==> src/rtl/mem_bus_arbiter_if.sv <==
// Shared bus bundle for mem_bus_arbiter: fetch port, data port, memory port.
// master = requesters plus memory model, slave = the arbiter.
interface mem_bus_arbiter_if #(
    parameter int WORD      = 64,
    parameter int INST_SIZE = 32
);
    logic                 i_req;
    logic [WORD-1:0]      i_addr;
    logic [INST_SIZE-1:0] i_rdata;
    logic                 i_ack;
    logic                 i_err;

    logic                 d_req;
    logic                 d_we;
    logic [WORD-1:0]      d_addr;
    logic [WORD-1:0]      d_wdata;
    logic [WORD-1:0]      d_rdata;
    logic                 d_ack;
    logic                 d_err;

    logic                 m_req;
    logic                 m_we;
    logic [WORD-1:0]      m_addr;
    logic [WORD-1:0]      m_wdata;
    logic [WORD-1:0]      m_rdata;
    logic                 m_ack;

    logic                 busy;

    modport master (
        output i_req, i_addr, d_req, d_we, d_addr, d_wdata,
        output m_rdata, m_ack,
        input  i_rdata, i_ack, i_err, d_rdata, d_ack, d_err,
        input  m_req, m_we, m_addr, m_wdata, busy
    );

    modport slave (
        input  i_req, i_addr, d_req, d_we, d_addr, d_wdata,
        input  m_rdata, m_ack,
        output i_rdata, i_ack, i_err, d_rdata, d_ack, d_err,
        output m_req, m_we, m_addr, m_wdata, busy
    );
endinterface

==> src/rtl/mem_bus_arbiter.sv <==
// Arbitrates a fetch and a data requester onto one memory port,
// with tie policy, BUSY-phase timeout abort and one-cycle acks.
module mem_bus_arbiter #(
    parameter int WORD      = 64,
    parameter int INST_SIZE = 32,
    parameter int DATA_PRIO = 1,
    parameter int TIMEOUT   = 255
) (
    input logic              clk,
    input logic              rst_n,
    mem_bus_arbiter_if.slave bus
);
    typedef enum logic [1:0] { IDLE, BUSY, RESP } state_t;

    localparam logic [15:0] TO = 16'(TIMEOUT);

    state_t               r_state;
    state_t               w_state_nxt;
    logic                 r_gnt_d;
    logic                 w_gnt_d;
    logic                 w_req_any;
    logic [15:0]          r_cnt;
    logic [15:0]          w_cnt_inc;
    logic                 w_timeout;
    logic                 r_err;
    logic                 r_isel;
    logic                 r_m_we;
    logic [WORD-1:0]      r_m_addr;
    logic [WORD-1:0]      r_m_wdata;
    logic [WORD-1:0]      r_d_rdata;
    logic [INST_SIZE-1:0] r_i_rdata;
    logic [INST_SIZE-1:0] w_i_word;

    assign w_req_any = bus.i_req | bus.d_req;
    assign w_cnt_inc = r_cnt + 16'd1;
    assign w_timeout = (TIMEOUT != 0) && (w_cnt_inc == TO) && !bus.m_ack;
    assign w_i_word  = r_isel ? bus.m_rdata[2*INST_SIZE-1:INST_SIZE]
                              : bus.m_rdata[INST_SIZE-1:0];

    assign bus.m_req   = (r_state == BUSY);
    assign bus.busy    = (r_state != IDLE);
    assign bus.i_ack   = (r_state == RESP) && !r_gnt_d;
    assign bus.d_ack   = (r_state == RESP) && r_gnt_d;
    assign bus.i_err   = bus.i_ack && r_err;
    assign bus.d_err   = bus.d_ack && r_err;
    assign bus.m_we    = r_m_we;
    assign bus.m_addr  = r_m_addr;
    assign bus.m_wdata = r_m_wdata;
    assign bus.i_rdata = r_i_rdata;
    assign bus.d_rdata = r_d_rdata;

    // Winner of an IDLE grant; r_gnt_d doubles as the last-grant record
    always_comb begin
        w_gnt_d = r_gnt_d;
        unique case (1'b1)
            bus.i_req && bus.d_req:
                w_gnt_d = (DATA_PRIO != 0) ? 1'b1 : ~r_gnt_d;
            bus.d_req && !bus.i_req:
                w_gnt_d = 1'b1;
            bus.i_req && !bus.d_req:
                w_gnt_d = 1'b0;
            default:
                w_gnt_d = r_gnt_d;
        endcase
    end

    // Next-state logic: grant, wait for memory or timeout, one ack cycle
    always_comb begin
        w_state_nxt = r_state;
        unique case (r_state)
            IDLE:    if (w_req_any) w_state_nxt = BUSY;
            BUSY:    if (bus.m_ack || w_timeout) w_state_nxt = RESP;
            RESP:    w_state_nxt = IDLE;
            default: w_state_nxt = IDLE;
        endcase
    end

    // State register
    always_ff @(posedge clk or negedge rst_n) begin
        if (!rst_n) r_state <= IDLE;
        else        r_state <= w_state_nxt;
    end

    // Command latch at grant, timeout counter, response capture
    always_ff @(posedge clk or negedge rst_n) begin
        if (!rst_n) begin
            r_gnt_d   <= 1'b0;
            r_cnt     <= '0;
            r_err     <= 1'b0;
            r_isel    <= 1'b0;
            r_m_we    <= 1'b0;
            r_m_addr  <= '0;
            r_m_wdata <= '0;
            r_i_rdata <= '0;
            r_d_rdata <= '0;
        end else begin
            unique case (r_state)
                IDLE: begin
                    r_cnt <= '0;
                    r_err <= 1'b0;
                    if (w_req_any) begin
                        r_gnt_d   <= w_gnt_d;
                        r_m_we    <= w_gnt_d & bus.d_we;
                        r_m_addr  <= w_gnt_d ? bus.d_addr : bus.i_addr;
                        r_m_wdata <= w_gnt_d ? bus.d_wdata : '0;
                        r_isel    <= bus.i_addr[2];
                    end
                end
                BUSY: begin
                    if (bus.m_ack) begin
                        r_cnt <= '0;
                        r_err <= 1'b0;
                        if (!r_gnt_d)     r_i_rdata <= w_i_word;
                        else if (!r_m_we) r_d_rdata <= bus.m_rdata;
                    end else if (w_timeout) begin
                        r_cnt <= '0;
                        r_err <= 1'b1;
                        if (!r_gnt_d)     r_i_rdata <= '0;
                        else if (!r_m_we) r_d_rdata <= '0;
                    end else begin
                        r_cnt <= w_cnt_inc;
                    end
                end
                default: ;
            endcase
        end
    end
endmodule

==> src/flat_wrapper.sv <==
// flat-port wrapper written by rule: the top's interface ports become plain ports
module mem_bus_arbiter_flat 
#(
    parameter int WORD      = 64,
    parameter int INST_SIZE = 32,
    parameter int DATA_PRIO = 1,
    parameter int TIMEOUT   = 255
)
  (clk, rst_n, bus_i_req, bus_i_addr, bus_d_req, bus_d_we, bus_d_addr, bus_d_wdata, bus_m_rdata, bus_m_ack, bus_i_rdata, bus_i_ack, bus_i_err, bus_d_rdata, bus_d_ack, bus_d_err, bus_m_req, bus_m_we, bus_m_addr, bus_m_wdata, bus_busy);
  mem_bus_arbiter_if #(.WORD(WORD), .INST_SIZE(INST_SIZE)) bus_i ();
  input logic clk;
  input logic rst_n;
  input wire logic [$bits(bus_i.i_req)-1:0] bus_i_req;
  input wire logic [$bits(bus_i.i_addr)-1:0] bus_i_addr;
  input wire logic [$bits(bus_i.d_req)-1:0] bus_d_req;
  input wire logic [$bits(bus_i.d_we)-1:0] bus_d_we;
  input wire logic [$bits(bus_i.d_addr)-1:0] bus_d_addr;
  input wire logic [$bits(bus_i.d_wdata)-1:0] bus_d_wdata;
  input wire logic [$bits(bus_i.m_rdata)-1:0] bus_m_rdata;
  input wire logic [$bits(bus_i.m_ack)-1:0] bus_m_ack;
  output wire logic [$bits(bus_i.i_rdata)-1:0] bus_i_rdata;
  output wire logic [$bits(bus_i.i_ack)-1:0] bus_i_ack;
  output wire logic [$bits(bus_i.i_err)-1:0] bus_i_err;
  output wire logic [$bits(bus_i.d_rdata)-1:0] bus_d_rdata;
  output wire logic [$bits(bus_i.d_ack)-1:0] bus_d_ack;
  output wire logic [$bits(bus_i.d_err)-1:0] bus_d_err;
  output wire logic [$bits(bus_i.m_req)-1:0] bus_m_req;
  output wire logic [$bits(bus_i.m_we)-1:0] bus_m_we;
  output wire logic [$bits(bus_i.m_addr)-1:0] bus_m_addr;
  output wire logic [$bits(bus_i.m_wdata)-1:0] bus_m_wdata;
  output wire logic [$bits(bus_i.busy)-1:0] bus_busy;
  assign bus_i.i_req = bus_i_req;
  assign bus_i.i_addr = bus_i_addr;
  assign bus_i.d_req = bus_d_req;
  assign bus_i.d_we = bus_d_we;
  assign bus_i.d_addr = bus_d_addr;
  assign bus_i.d_wdata = bus_d_wdata;
  assign bus_i.m_rdata = bus_m_rdata;
  assign bus_i.m_ack = bus_m_ack;
  assign bus_i_rdata = bus_i.i_rdata;
  assign bus_i_ack = bus_i.i_ack;
  assign bus_i_err = bus_i.i_err;
  assign bus_d_rdata = bus_i.d_rdata;
  assign bus_d_ack = bus_i.d_ack;
  assign bus_d_err = bus_i.d_err;
  assign bus_m_req = bus_i.m_req;
  assign bus_m_we = bus_i.m_we;
  assign bus_m_addr = bus_i.m_addr;
  assign bus_m_wdata = bus_i.m_wdata;
  assign bus_busy = bus_i.busy;
  mem_bus_arbiter #(.WORD(WORD), .INST_SIZE(INST_SIZE), .DATA_PRIO(DATA_PRIO), .TIMEOUT(TIMEOUT)) u_core (.clk(clk), .rst_n(rst_n), .bus(bus_i));
endmodule
==> config.mk <==
export PLATFORM = asap7
export DESIGN_NAME = mem_bus_arbiter_flat
export DESIGN_NICKNAME = d
export VERILOG_FILES = /design/src/rtl/mem_bus_arbiter_if.sv /design/src/rtl/mem_bus_arbiter.sv /design/src/flat_wrapper.sv
export SDC_FILE = /design/constraint.sdc
export NUM_CORES = 1
export LEC_CHECK = 0
export BUFFER_PORTS_ARGS = -buffer_cell BUFx2_ASAP7_75t_R
export CORE_ASPECT_RATIO = 0.6
export CORE_MARGIN = 1.2
export CORE_UTILIZATION = 30
export CORNER = TC
export CTS_CLUSTER_DIAMETER = 20
export CTS_CLUSTER_SIZE = 28
export DETAILED_ROUTE_END_ITERATION = 12
export SYNTH_ARGS = -nofsm -noshare
export SYNTH_HDL_FRONTEND = slang
export SYNTH_SLANG_ARGS = --single-unit
==> constraint.sdc <==
# times in ps, capacitances in fF
create_clock -name clk -period 835 [get_ports clk]
set_clock_uncertainty 5 [all_clocks]
set_input_delay 83.5 -clock clk [delete_from_list [all_inputs] [get_ports clk]]
set_output_delay 83.5 -clock clk [all_outputs]
set_load 2 [all_outputs]
==> results by group, run 1 <==
Clock tree
  • Num CTS Buffers: 12
  • Clk sinks: 246
  • Setup bufs post-CTS: 0
  • Clk pin slew, worst setup/hold paths: 24 ps
  • Clock Tree Root: BUFx8
  • H-tree depth reported by CTS: 1
  • CTS Buffer Depth: 3
  • CTS tree: built
  • Clock Latency Late Sink: 84 ps

Placement
  • Dpl hpwl: 4240 um
  • Port buffer count: 492
  • RePlAce Congestion: 0.579
  • Placement Cell Area: 231 um2

Outcome
  • Status: finished clean

STA
  • Setup TNS: 0 ps
  • Tightest Pin Transition: 315 ps
  • Final setup viols: 0
  • Final period util: 71.3%
  • Unrepaired setup endpoints after global routing: false
  • Slew Viols, Final: 0
  • Worst slew margin relative to its limit: 1.66%
  • Maximum clock frequency: 1680 MHz
  • Period minus WS final: 596 ps
  • Hold Vio Cnt, Final: 0

Floorplan
  • Row cnt: 70
  • IO Count: 493
  • Area of the core: 606 um2
  • Total die area: 748 um2
  • Die Height: 21.7 um
  • Die Wd: 34.5 um
  • Initial Util: 30.6%

Critical path
  • CP peak stage delay: 129 ps
  • Critical-path top delay cell: OAI21x1
  • Worst EP arrival: 646 ps
  • Critical path class: reg -> reg
  • Critical-path maximum fanout: 91
  • Crit-path cells: AND2x2 > BUFx3 > OAI21x1 > BUFx6f > AOI21x1
  • Element type at the critical path start: flop
  • Worst endpoint required time: 885 ps
  • Worst Setup End Kind: flop

Cells and area
  • Layout cell share with drive strength beyond 1: 35.5%
  • Diode count: 0
  • Final Net Count: 2,263
  • # fillers: 3,131
  • Fin area: 235 um2
  • Final core occ: 38.7%
  • Area growth, synth to finish: 26.3%

Pwr
  • Leak: 153 nW
  • Worst VDD drop: 2020 uV
  • Power Dens Cells: 7420 nW/um2

Job
  • Max cap viols: 0

Hold path
  • Hold Path Class: in -> async

Synthesis
  • Post-Syn Instances: 1,342
  • #FFs+latches synth: 246
  • Post-synthesis sequential area ratio: 50.2%
  • Synthesized area: 186 um2
  • Synth cell types: 28
  • Syn. warnings: 1
  • Avg Inst Size Synth: 0.138 um2

Global route
  • Global-route wire length before repair: 8420 um
  • Global Route Usage Sum: 8.86%
  • Vias in the first global route: 14,400
  • Largest net degree at the start of global routing: 105
  • GRT overflow: 0

Detailed routing
  • Drc violations: 0
  • Vias: 15,500
  • Final ANT Viol Nets: 0
  • Total wire length: 5740 um
  • Iter 0 DRT Violations: 306
  • WL/cell: 2.64 um
  • DRT Pass-1 Iters: 4
  • Vias/cell: 7.11
-- where the power goes --
part / switching (mW) / internal, mW
Combinational: 0.474 / 0.398
Clock: 0.116 / 0.0961
Sequential: 0.110 / 0.546
-- logic make-up after synthesis --
family                 share of synthesized area (%)
other                                         0.0235
AOI/OAI and AO/OA                               25.8
DFF                                             50.2
buffers and inverters                           11.7
and+or+nand+nor                                 12.2
-- repair_timing --
action / in CTS / in global routing
gates resized for setup: 0 / 0
hold buffers: 0 / 1
hold endpoints to repair: 0 / 8
-- sequential cells by signal, summed over array words and instances (netlist names) --
name                count
u_core.bus.d_rdata     64
u_core.bus.i_rdata     32
u_core.bus.m_addr      64
u_core.bus.m_wdata     64
u_core.bus.m_we         1
u_core.r_cnt           16
u_core.r_err            1
u_core.r_gnt_d          1
u_core.r_isel           1
u_core.r_state          2
-- cell usage in the layout (no fill, tap or decap), types with 60 or more instances in the layout --
cell type and n:
AO21x1 104, AO32x1 72, AO32x2 60, AOI21x1 98
BUFx2 491, DFFASRHQNx1 246, INVx1 308, NAND2x1 67
NOR2x1 105, OA211x2 67, TIEHIx1 246
-- stage by stage --
stage / worst slack, ps / power (mW) / cells / hold slack (ps)
3_5_place_dp: 306 / 1.54 / 2162 / 53.0
6_report: 239 / 1.74 / 2177 / 11.0
3_3_place_gp: 308 / 1.54 / 2162 / 52.8
2_1_floorplan: 450 / 1.27 / 1587 / 51.0
5_1_grt: 236 / 1.81 / 2177 / 8.28
4_1_cts: 304 / 1.75 / 2176 / 1.38
-- cells in the mapped netlist --
master	n	share of area, %
INVx1	308	7.3
DFFASRHQNx1	246	50
NOR2x1	105	4.9
AO21x1	104	4.9
AOI21x1	98	6.2
BUFx2	98	3.8
AO32x1	72	4.5
NAND2x1	67	3.2
OA211x2	67	4.2
AO32x2	60	4.2
AND2x2	43	2.0
OR3x1	12	0.57
OAI21x1	10	0.63
AND3x1	8	0.38
BUFx6f	8	0.63
OA21x2	8	0.44
OR2x2	8	0.38
AO221x1	5	0.39
AND4x1	3	0.16
OR4x1	3	0.16
NOR3x1	2	0.17
AND5x1	1	0.063
AOI211x1	1	0.094
NAND2x2	1	0.078
NAND3x2	1	0.16
OA221x2	1	0.13
OA31x2	1	0.12
TIEHIx1	1	0.024
-- layout make-up --
cell class	instances	area (um2)	share of cell area, %
Clock inverter	1	0.102	0.0435
Sequential cell	246	93.3	39.7
Inverter	308	13.5	5.74
Multi-Input combinational cell	681	70.7	30.1
Tie cell	246	10.8	4.59
Clock buffer	13	3.73	1.59
Tap cell	176	5.13	2.19
Timing Repair Buffer	506	37.5	16.0
-- path summary, 6_finish.rpt --
check / startpoint / end / slack, ps / cells after the start
hold reg to reg: u_core.bus.m_addr[28]$_DFFE_PN0P_ / u_core.bus.m_addr[28]$_DFFE_PN0P_ / 51 / 1
setup / recovery: u_core.r_state[1]$_DFFE_PN0P_ / u_core.bus.m_addr[16]$_DFFE_PN0P_ / 239 / 5
setup reg to reg: u_core.r_state[1]$_DFFE_PN0P_ / u_core.bus.m_addr[16]$_DFFE_PN0P_ / 239 / 5
hold / removal: rst_n / u_core.bus.m_wdata[5]$_DFFE_PN0P_ / 11 / 2
min in group clk: bus_d_wdata[20] / u_core.bus.m_wdata[20]$_DFFE_PN0P_ / 16 / 2
max in group asynchronous: rst_n / u_core.bus.d_rdata[13]$_DFFE_PN0P_ / 613 / 3
-- layer usage --
metal  up-vias  global-route usage, %  wire length, um  part of all wire [%]
M1        5490                      -                -                     -
M2        8399                   19.3             2010                    35
M3        1193                   16.0             2500                    44
M4         379                   4.66              772                    13
M5           6                   3.87              453                   7.9
M6           2                      0                1                 0.017
M7           -                      0                0                     0
-- critical path: cells and delay by family (launching register included) --
family / cells / cell delay [ps]
AO/OA/AOI/OAI: 2 / 168
buffers and inverters: 2 / 137
flip-flops: 1 / 116
AND/OR/NAND/NOR: 1 / 36
Note: power is estimated with default switching activity, not from simulation.
==> run 2, diff against run 1 <==
==> constraint.sdc (replaced) <==
# times in ps, capacitances in fF
create_clock -name clk -period 505 [get_ports clk]
set_clock_uncertainty 5 [all_clocks]
set_input_delay 50.5 -clock clk [delete_from_list [all_inputs] [get_ports clk]]
set_output_delay 50.5 -clock clk [all_outputs]
set_load 2 [all_outputs]
==> results by group, run 2 (same netlist as run 1, synthesis figures left out) <==
Floorplan
  • Die Wd: 34.5 um (unchanged)
  • Row cnt: 70 (unchanged)
  • Initial Util: 30.6% (unchanged)
  • Area of the core: 606 um2 (unchanged)
  • IO Count: 493 (unchanged)
  • Total die area: 748 um2 (unchanged)
  • Die Height: 21.7 um (unchanged)

STA
  • Setup TNS: 0 ps (unchanged)
  • Hold Vio Cnt, Final: 0 (unchanged)
  • Unrepaired setup endpoints after global routing: false
  • Tightest Pin Transition: 349 ps (+34.7 ps)
  • Final period util: 92.2% (+21 points)
  • Period minus WS final: 465 ps (-130 ps)
  • Worst slew margin relative to its limit: -9.18% (-11 points)
  • Final setup viols: 0 (unchanged)
  • Slew Viols, Final: 26 (+26)
  • Hold slack: 3.52 ps (-7.51 ps)
  • Maximum clock frequency: 2150 MHz (+28%)

Cells and area
  • Area growth, synth to finish: 37.5%
  • Final Net Count: 2,544 (+12%)
  • Commonest non-fill, non-tap cell in the layout: BUFx2
  • Commonest non-fill, non-tap cells in the layout: 762 x BUFx2, 308 x INVx1, 246 x DFFASRHQNx1, 246 x TIEHIx1, 105 x NOR2x1
  • Cell Count, Final, Fillers Out: 2,458 (+13%)
  • Layout cell share with drive strength beyond 1: 43.4% (+7.9 points)
  • Diode count: 0 (unchanged)

Detailed routing
  • Total wire length: 6010 um (+4.7%)
  • WL/cell: 2.45 um (-7.3%)
  • Drc violations: 0 (unchanged)
  • Vias/cell: 6.94 (-2.4%)
  • Iter 0 DRT Violations: 423 (+38%)
  • Final ANT Viol Nets: 0 (unchanged)
  • Vias: 17,000 (+10%)
  • DRT Pass-1 Iters: 4 (unchanged)

Clock tree
  • Num CTS Buffers: 12 (unchanged)
  • H-tree depth reported by CTS: 1 (unchanged)
  • Setup bufs post-CTS: 0 (unchanged)
  • Clock Latency Late Sink: 84 ps (about the same)
  • Post-CTS sizing: 0 (unchanged)
  • Clock Tree Root: BUFx8
  • Clk pin slew, worst setup/hold paths: 20 ps (-5 ps)
  • CTS Buffer Depth: 3 (unchanged)
  • CTS tree: built
  • Clk sinks: 246 (unchanged)

Critical path
  • Critical path class: reg -> reg
  • Worst endpoint required time: 562 ps (-324 ps)
  • Critical-path maximum fanout: 64 (-30%)
  • Element type at the critical path start: flop
  • R2R cell count: 7 (+2)
  • Worst EP arrival: 522 ps (-124 ps)
  • Worst Setup End Kind: flop

Job
  • Max cap viols: 0 (unchanged)

Pwr
  • Worst VDD drop: 3700 uV (+84%)
  • Power Dens Cells: 11,500 nW/um2 (+55%)
  • Leak: 175 nW (+14%)

Global route
  • Vias in the first global route: 15,800 (+9.1%)
  • Global-route wire length before repair: 8930 um (+6.1%)
  • Global Route Usage Sum: 9.27% (+0.42 points)
  • Largest net degree at the start of global routing: 131 (+25%)
  • GRT overflow: 0 (unchanged)

Outcome
  • Failing checks: max-slew violations
  • Status: finished with violations

Placement
  • RePlAce Congestion: 0.575 (-0.69%)
  • Port buffer count: 492 (unchanged)
  • Dpl hpwl: 4320 um (+1.7%)
  • DP Cell Count: 2,172 (+0.46%)

Hold path
  • Hold Path Class: in -> reg
  • Hold Path Cell Cnt: 4
-- run 2: final timing paths --
check | start | endpoint | slack, ps
worst max-delay path | u_core.r_cnt[0]$_DFFE_PN0P_ | u_core.bus.d_rdata[44]$_DFFE_PN0P_ | 40
worst min-delay path | bus_d_addr[51] | u_core.bus.m_addr[51]$_DFFE_PN0P_ | 4
worst max register to register | u_core.r_cnt[0]$_DFFE_PN0P_ | u_core.bus.d_rdata[44]$_DFFE_PN0P_ | 40
worst min register to register | u_core.bus.m_addr[39]$_DFFE_PN0P_ | u_core.bus.m_addr[39]$_DFFE_PN0P_ | 52
max in group asynchronous | rst_n | u_core.bus.m_wdata[35]$_DFFE_PN0P_ | 397
min in group asynchronous | rst_n | u_core.r_cnt[14]$_DFFE_PN0P_ | 12
-- run 2: stage by stage --
stage	power (mW)	area (um2)	setup WS [ps]	util (%)
detailed placement	2.56	232	56.9	38.2
finish	2.95	256	39.6	42.2
CTS	2.96	254	46.9	41.9
global placement	2.54	232	62.8	38.2
global route	3.06	256	34.4	42.2
floorplan	2.10	196	120	-
-- run 2: area by class of cell --
cell class	count	area (um2)
fillers	3028	351
flip-flops and latches	246	93.3
multi-input cells	681	70.7
repair buffers	787	58.4
inverters	308	13.5
tie cells	246	10.8
well taps	176	5.13
clock buffers	13	3.73
clock inverters	1	0.102
-- run 2: metal layers --
metal  global-route usage (%)  routed length, um
M7                          0                  0
M6                          0                  1
M5                       3.39                390
M4                       4.32                800
M3                       17.7               2770
M2                       20.2               2050
-- run 2: worst max-delay path, stage by stage, from the launching register on --
cell         delay (ps)
DFFASRHQNx1          90
OR4x1                60
OR4x1                72
OA21x2               37
OA221x2              45
NAND3x2              21
BUFx6f               40
AO32x2               50
-- run 2: where the power goes --
group | switching (mW) | leakage, nW | internal (mW)
combinational | 0.807 | 126 | 0.703
sequential | 0.180 | 42.8 | 0.904
clock | 0.194 | 5.96 | 0.159
total | 1.18 | 175 | 1.77
-- run 2: what timing repair did --
| item | in CTS | in global routing |
|---|---|---|
| endpoints found under the setup margin | 0 | 0 |
| hold buffers | 253 | 19 |
| hold endpoints to repair | 211 | 19 |
==> run 3, diff against run 2 <==
--- a/config.mk
+++ b/config.mk
@@ -8,11 +8,12 @@
 export BUFFER_PORTS_ARGS = -buffer_cell BUFx2_ASAP7_75t_R
 export CORE_ASPECT_RATIO = 0.6
 export CORE_MARGIN = 1.2
-export CORE_UTILIZATION = 30
+export CORE_UTILIZATION = 47
 export CORNER = TC
 export CTS_CLUSTER_DIAMETER = 20
 export CTS_CLUSTER_SIZE = 28
 export DETAILED_ROUTE_END_ITERATION = 12
+export PLACE_DENSITY = 0.79
 export SYNTH_ARGS = -nofsm -noshare
 export SYNTH_HDL_FRONTEND = slang
 export SYNTH_SLANG_ARGS = --single-unit
==> results by group, run 3 (same netlist as run 1, synthesis figures left out) <==
Hold path
  • Hold endpoint: u_core.bus.m_we$_DFFE_PN0P_
  • Hold Crit Start: bus_d_we
  • Hold Path Cell Cnt: 3 (-1)
  • Hold Path Class: in -> reg

Cells and area
  • Reg area: 93.3 um2 (unchanged)
  • # fillers: 1,957 (-35%)
  • Layout cell share with drive strength beyond 1: 40.3% (-3.1 points)
  • Final core occ: 63.5% (+21 points)
  • Area growth, synth to finish: 32.3%
  • Commonest non-fill, non-tap cells in the layout: 642 x BUFx2, 308 x INVx1, 246 x DFFASRHQNx1, 246 x TIEHIx1, 105 x NOR2x1
  • Diode count: 0 (unchanged)
  • Final Net Count: 2,424 (-4.7%)
  • Commonest non-fill, non-tap cell in the layout: BUFx2
  • Multi-input logic area: 70.7 um2 (unchanged)

Floorplan
  • Initial Util: 48.0% (+17 points)
  • Row cnt: 56 (-20%)
  • Area of the core: 387 um2 (-36%)
  • IO Count: 493 (unchanged)
  • Total die area: 500 um2 (-33%)
  • Die Wd: 28.1 um (-19%)
  • Die Height: 17.8 um (-18%)

Critical path
  • Reg2reg start: u_core.r_cnt[4]$_DFFE_PN0P_
  • CP peak stage delay: 78 ps (-12 ps)
  • Critical-path top delay cell: DFFASRHQNx1
  • Critical-path maximum fanout: 32 (-50%)
  • Critical path class: reg -> reg
  • R2R cell count: 7 (unchanged)
  • Crit-path cells: OR4x1 > OR4x1 > OA21x2 > OA221x2 > NAND3x2 > BUFx6f > AO32x2
  • Element type at the critical path start: flop
  • Worst Setup End Kind: flop
  • Worst endpoint required time: 560 ps (about the same)
  • RR Endpoint: u_core.bus.d_rdata[52]$_DFFE_PN0P_
  • Top cell by count, worst path: OR4x1
  • Worst R2R Setup Slack: 45 ps (+5 ps)
  • Worst EP arrival: 515 ps (-7 ps)

Pwr
  • Sw Ratio: 40.2% (+0.10 points)
  • Clock share of power: 11.9% (about the same)
  • Power Dens Cells: 11,800 nW/um2 (+2.5%)
  • Leak: 166 nW (-5.0%)
  • Sequential share of power: 37.3% (+0.5 points)
  • Switching power: 1.17 mW (-1.1%)
  • Gate power share: 50.8% (-0.5 points)
  • Worst VDD drop: 3630 uV (-1.8%)
  • Pint: 1.74 mW (-1.5%)

Outcome
  • Status: finished clean

Global route
  • Global-route wire length before repair: 8390 um (-6.0%)
  • GRT overflow: 0 (unchanged)
  • Largest net degree at the start of global routing: 97 (-26%)
  • Global Route Usage Sum: 12.9% (+3.7 points)
  • Vias in the first global route: 15,300 (-3.2%)

STA
  • Unrepaired setup endpoints after global routing: false
  • Worst slew margin relative to its limit: 21.0% (+30 points)
  • Hold Vio Cnt, Final: 0 (unchanged)
  • Maximum clock frequency: 2170 MHz (+1.1%)
  • Final period util: 91.1% (-1.0 points)
  • Hold slack: 0.197 ps (-3.33 ps)
  • Tightest Pin Transition: 253 ps (-96.7 ps)
  • Final setup viols: 0 (unchanged)
  • Setup TNS: 0 ps (unchanged)
  • Period minus WS final: 460 ps (-5.21 ps)
  • Final worst slack: 44.8 ps (+5.21 ps)
  • Slew Viols, Final: 0 (-100%)

Clock tree
  • CTS tree: built
  • Clk pin slew, worst setup/hold paths: 25 ps (+5 ps)
  • Clock Tree Root: BUFx8
  • Post-CTS sizing: 0 (unchanged)
  • Num CTS Buffers: 12 (unchanged)
  • CTS Buffer Depth: 3 (unchanged)
  • Setup bufs post-CTS: 0 (unchanged)
  • Clock Latency Late Sink: 83 ps (about the same)
  • Clk sinks: 246 (unchanged)
  • H-tree depth reported by CTS: 1 (unchanged)

Placement
  • Port buffer count: 492 (unchanged)
  • Dpl hpwl: 4010 um (-7.2%)
  • Pre-CTS WS: 57.0 ps (+0.0696 ps)
  • RePlAce Congestion: 0.612 (+6.4%)

Detailed routing
  • DR WL M4: 839 um (+4.9%)
  • DRT Pass-1 Iters: 4 (unchanged)
  • Iter 0 DRT Violations: 453 (+7.1%)
  • Total wire length: 5560 um (-7.6%)
  • WL/cell: 2.41 um (-1.4%)
  • Vias/cell: 7.08 (+2.1%)
  • Drc violations: 0 (unchanged)
  • WL M2: 1600 um (-22%)
  • M3 routed WL: 2700 um (-2.6%)
  • Final ANT Viol Nets: 0 (unchanged)
  • Vias: 16,300 (-4.4%)

Job
  • Max cap viols: 0 (unchanged)
-- run 3: cell count changes in the layout (fill, tap and decap cells not counted), sizes merged --
cell	previous run	this run
BUF	800	680
-- run 3: critical path, delay by kind of cell (launching register included) --
family / cells / cell delay [ps]
AND/OR/NAND/NOR: 3 / 182
buffers and inverters: 1 / 42
flip-flops: 1 / 78
AO/OA/AOI/OAI: 3 / 120
-- run 3: worst max-delay path by stage --
stage                                     start                                 end  cells past startpoint
finish              u_core.r_cnt[4]$_DFFE_PN0P_  u_core.bus.d_rdata[52]$_DFFE_PN0P_                      7
global placement    u_core.r_cnt[4]$_DFFE_PN0P_  u_core.bus.d_rdata[52]$_DFFE_PN0P_                      7
global route        u_core.r_cnt[4]$_DFFE_PN0P_  u_core.bus.d_rdata[53]$_DFFE_PN0P_                      7
detailed placement  u_core.r_cnt[4]$_DFFE_PN0P_  u_core.bus.d_rdata[63]$_DFFE_PN0P_                      7
CTS                 u_core.r_cnt[4]$_DFFE_PN0P_  u_core.bus.d_rdata[52]$_DFFE_PN0P_                      7
floorplan           u_core.r_cnt[4]$_DFFE_PN0P_   u_core.bus.d_rdata[0]$_DFFE_PN0P_                      8
-- run 3: what timing repair did --
item / in CTS / in global routing
hold endpoints to repair: 211 / 13
endpoints found under the setup margin: 0 / 0
hold buffers: 139 / 13
-- run 3: per-layer routing --
metal  vias to the layer above  GRT usage (%)  part of all wire (%)
M3                        1644           26.4                    49
M5                           0           5.23                   7.4
M1                        5812              -                     -
M2                        8449           27.1                    29
M7                           -              0                     0
M6                           0              0                     0
M4                         396           4.89                    15
-- run 3: through the flow --
step | power (mW) | instance area (um2) | cells
2_1_floorplan | 2.10 | 196 | 1587
3_5_place_dp | 2.54 | 231 | 2137
3_3_place_gp | 2.52 | 231 | 2137
4_1_cts | 2.90 | 245 | 2290
5_1_grt | 3.00 | 246 | 2303
6_report | 2.91 | 246 | 2303
-- run 3: area by class of cell --
cell class                      instances  area share, %
Tie cell                              246           4.38
Clock inverter                          1         0.0415
Sequential cell                       246           37.9
Tap cell                              141           1.67
Timing Repair Buffer                  667           20.2
Inverter                              308           5.48
Clock buffer                           13           1.52
Multi-Input combinational cell        681           28.8
-- run 3: power by group through the flow --
| stage | logic (mW) | clock network, mW | registers [mW] |
|---|---|---|---|
| CTS | 1.47 | 0.348 | 1.08 |
| global placement | 1.43 | 0 | 1.09 |
| finish | 1.48 | 0.346 | 1.08 |
| detailed placement | 1.45 | 0 | 1.10 |
| floorplan | 1.03 | 0 | 1.07 |
| global route | 1.54 | 0.362 | 1.10 |
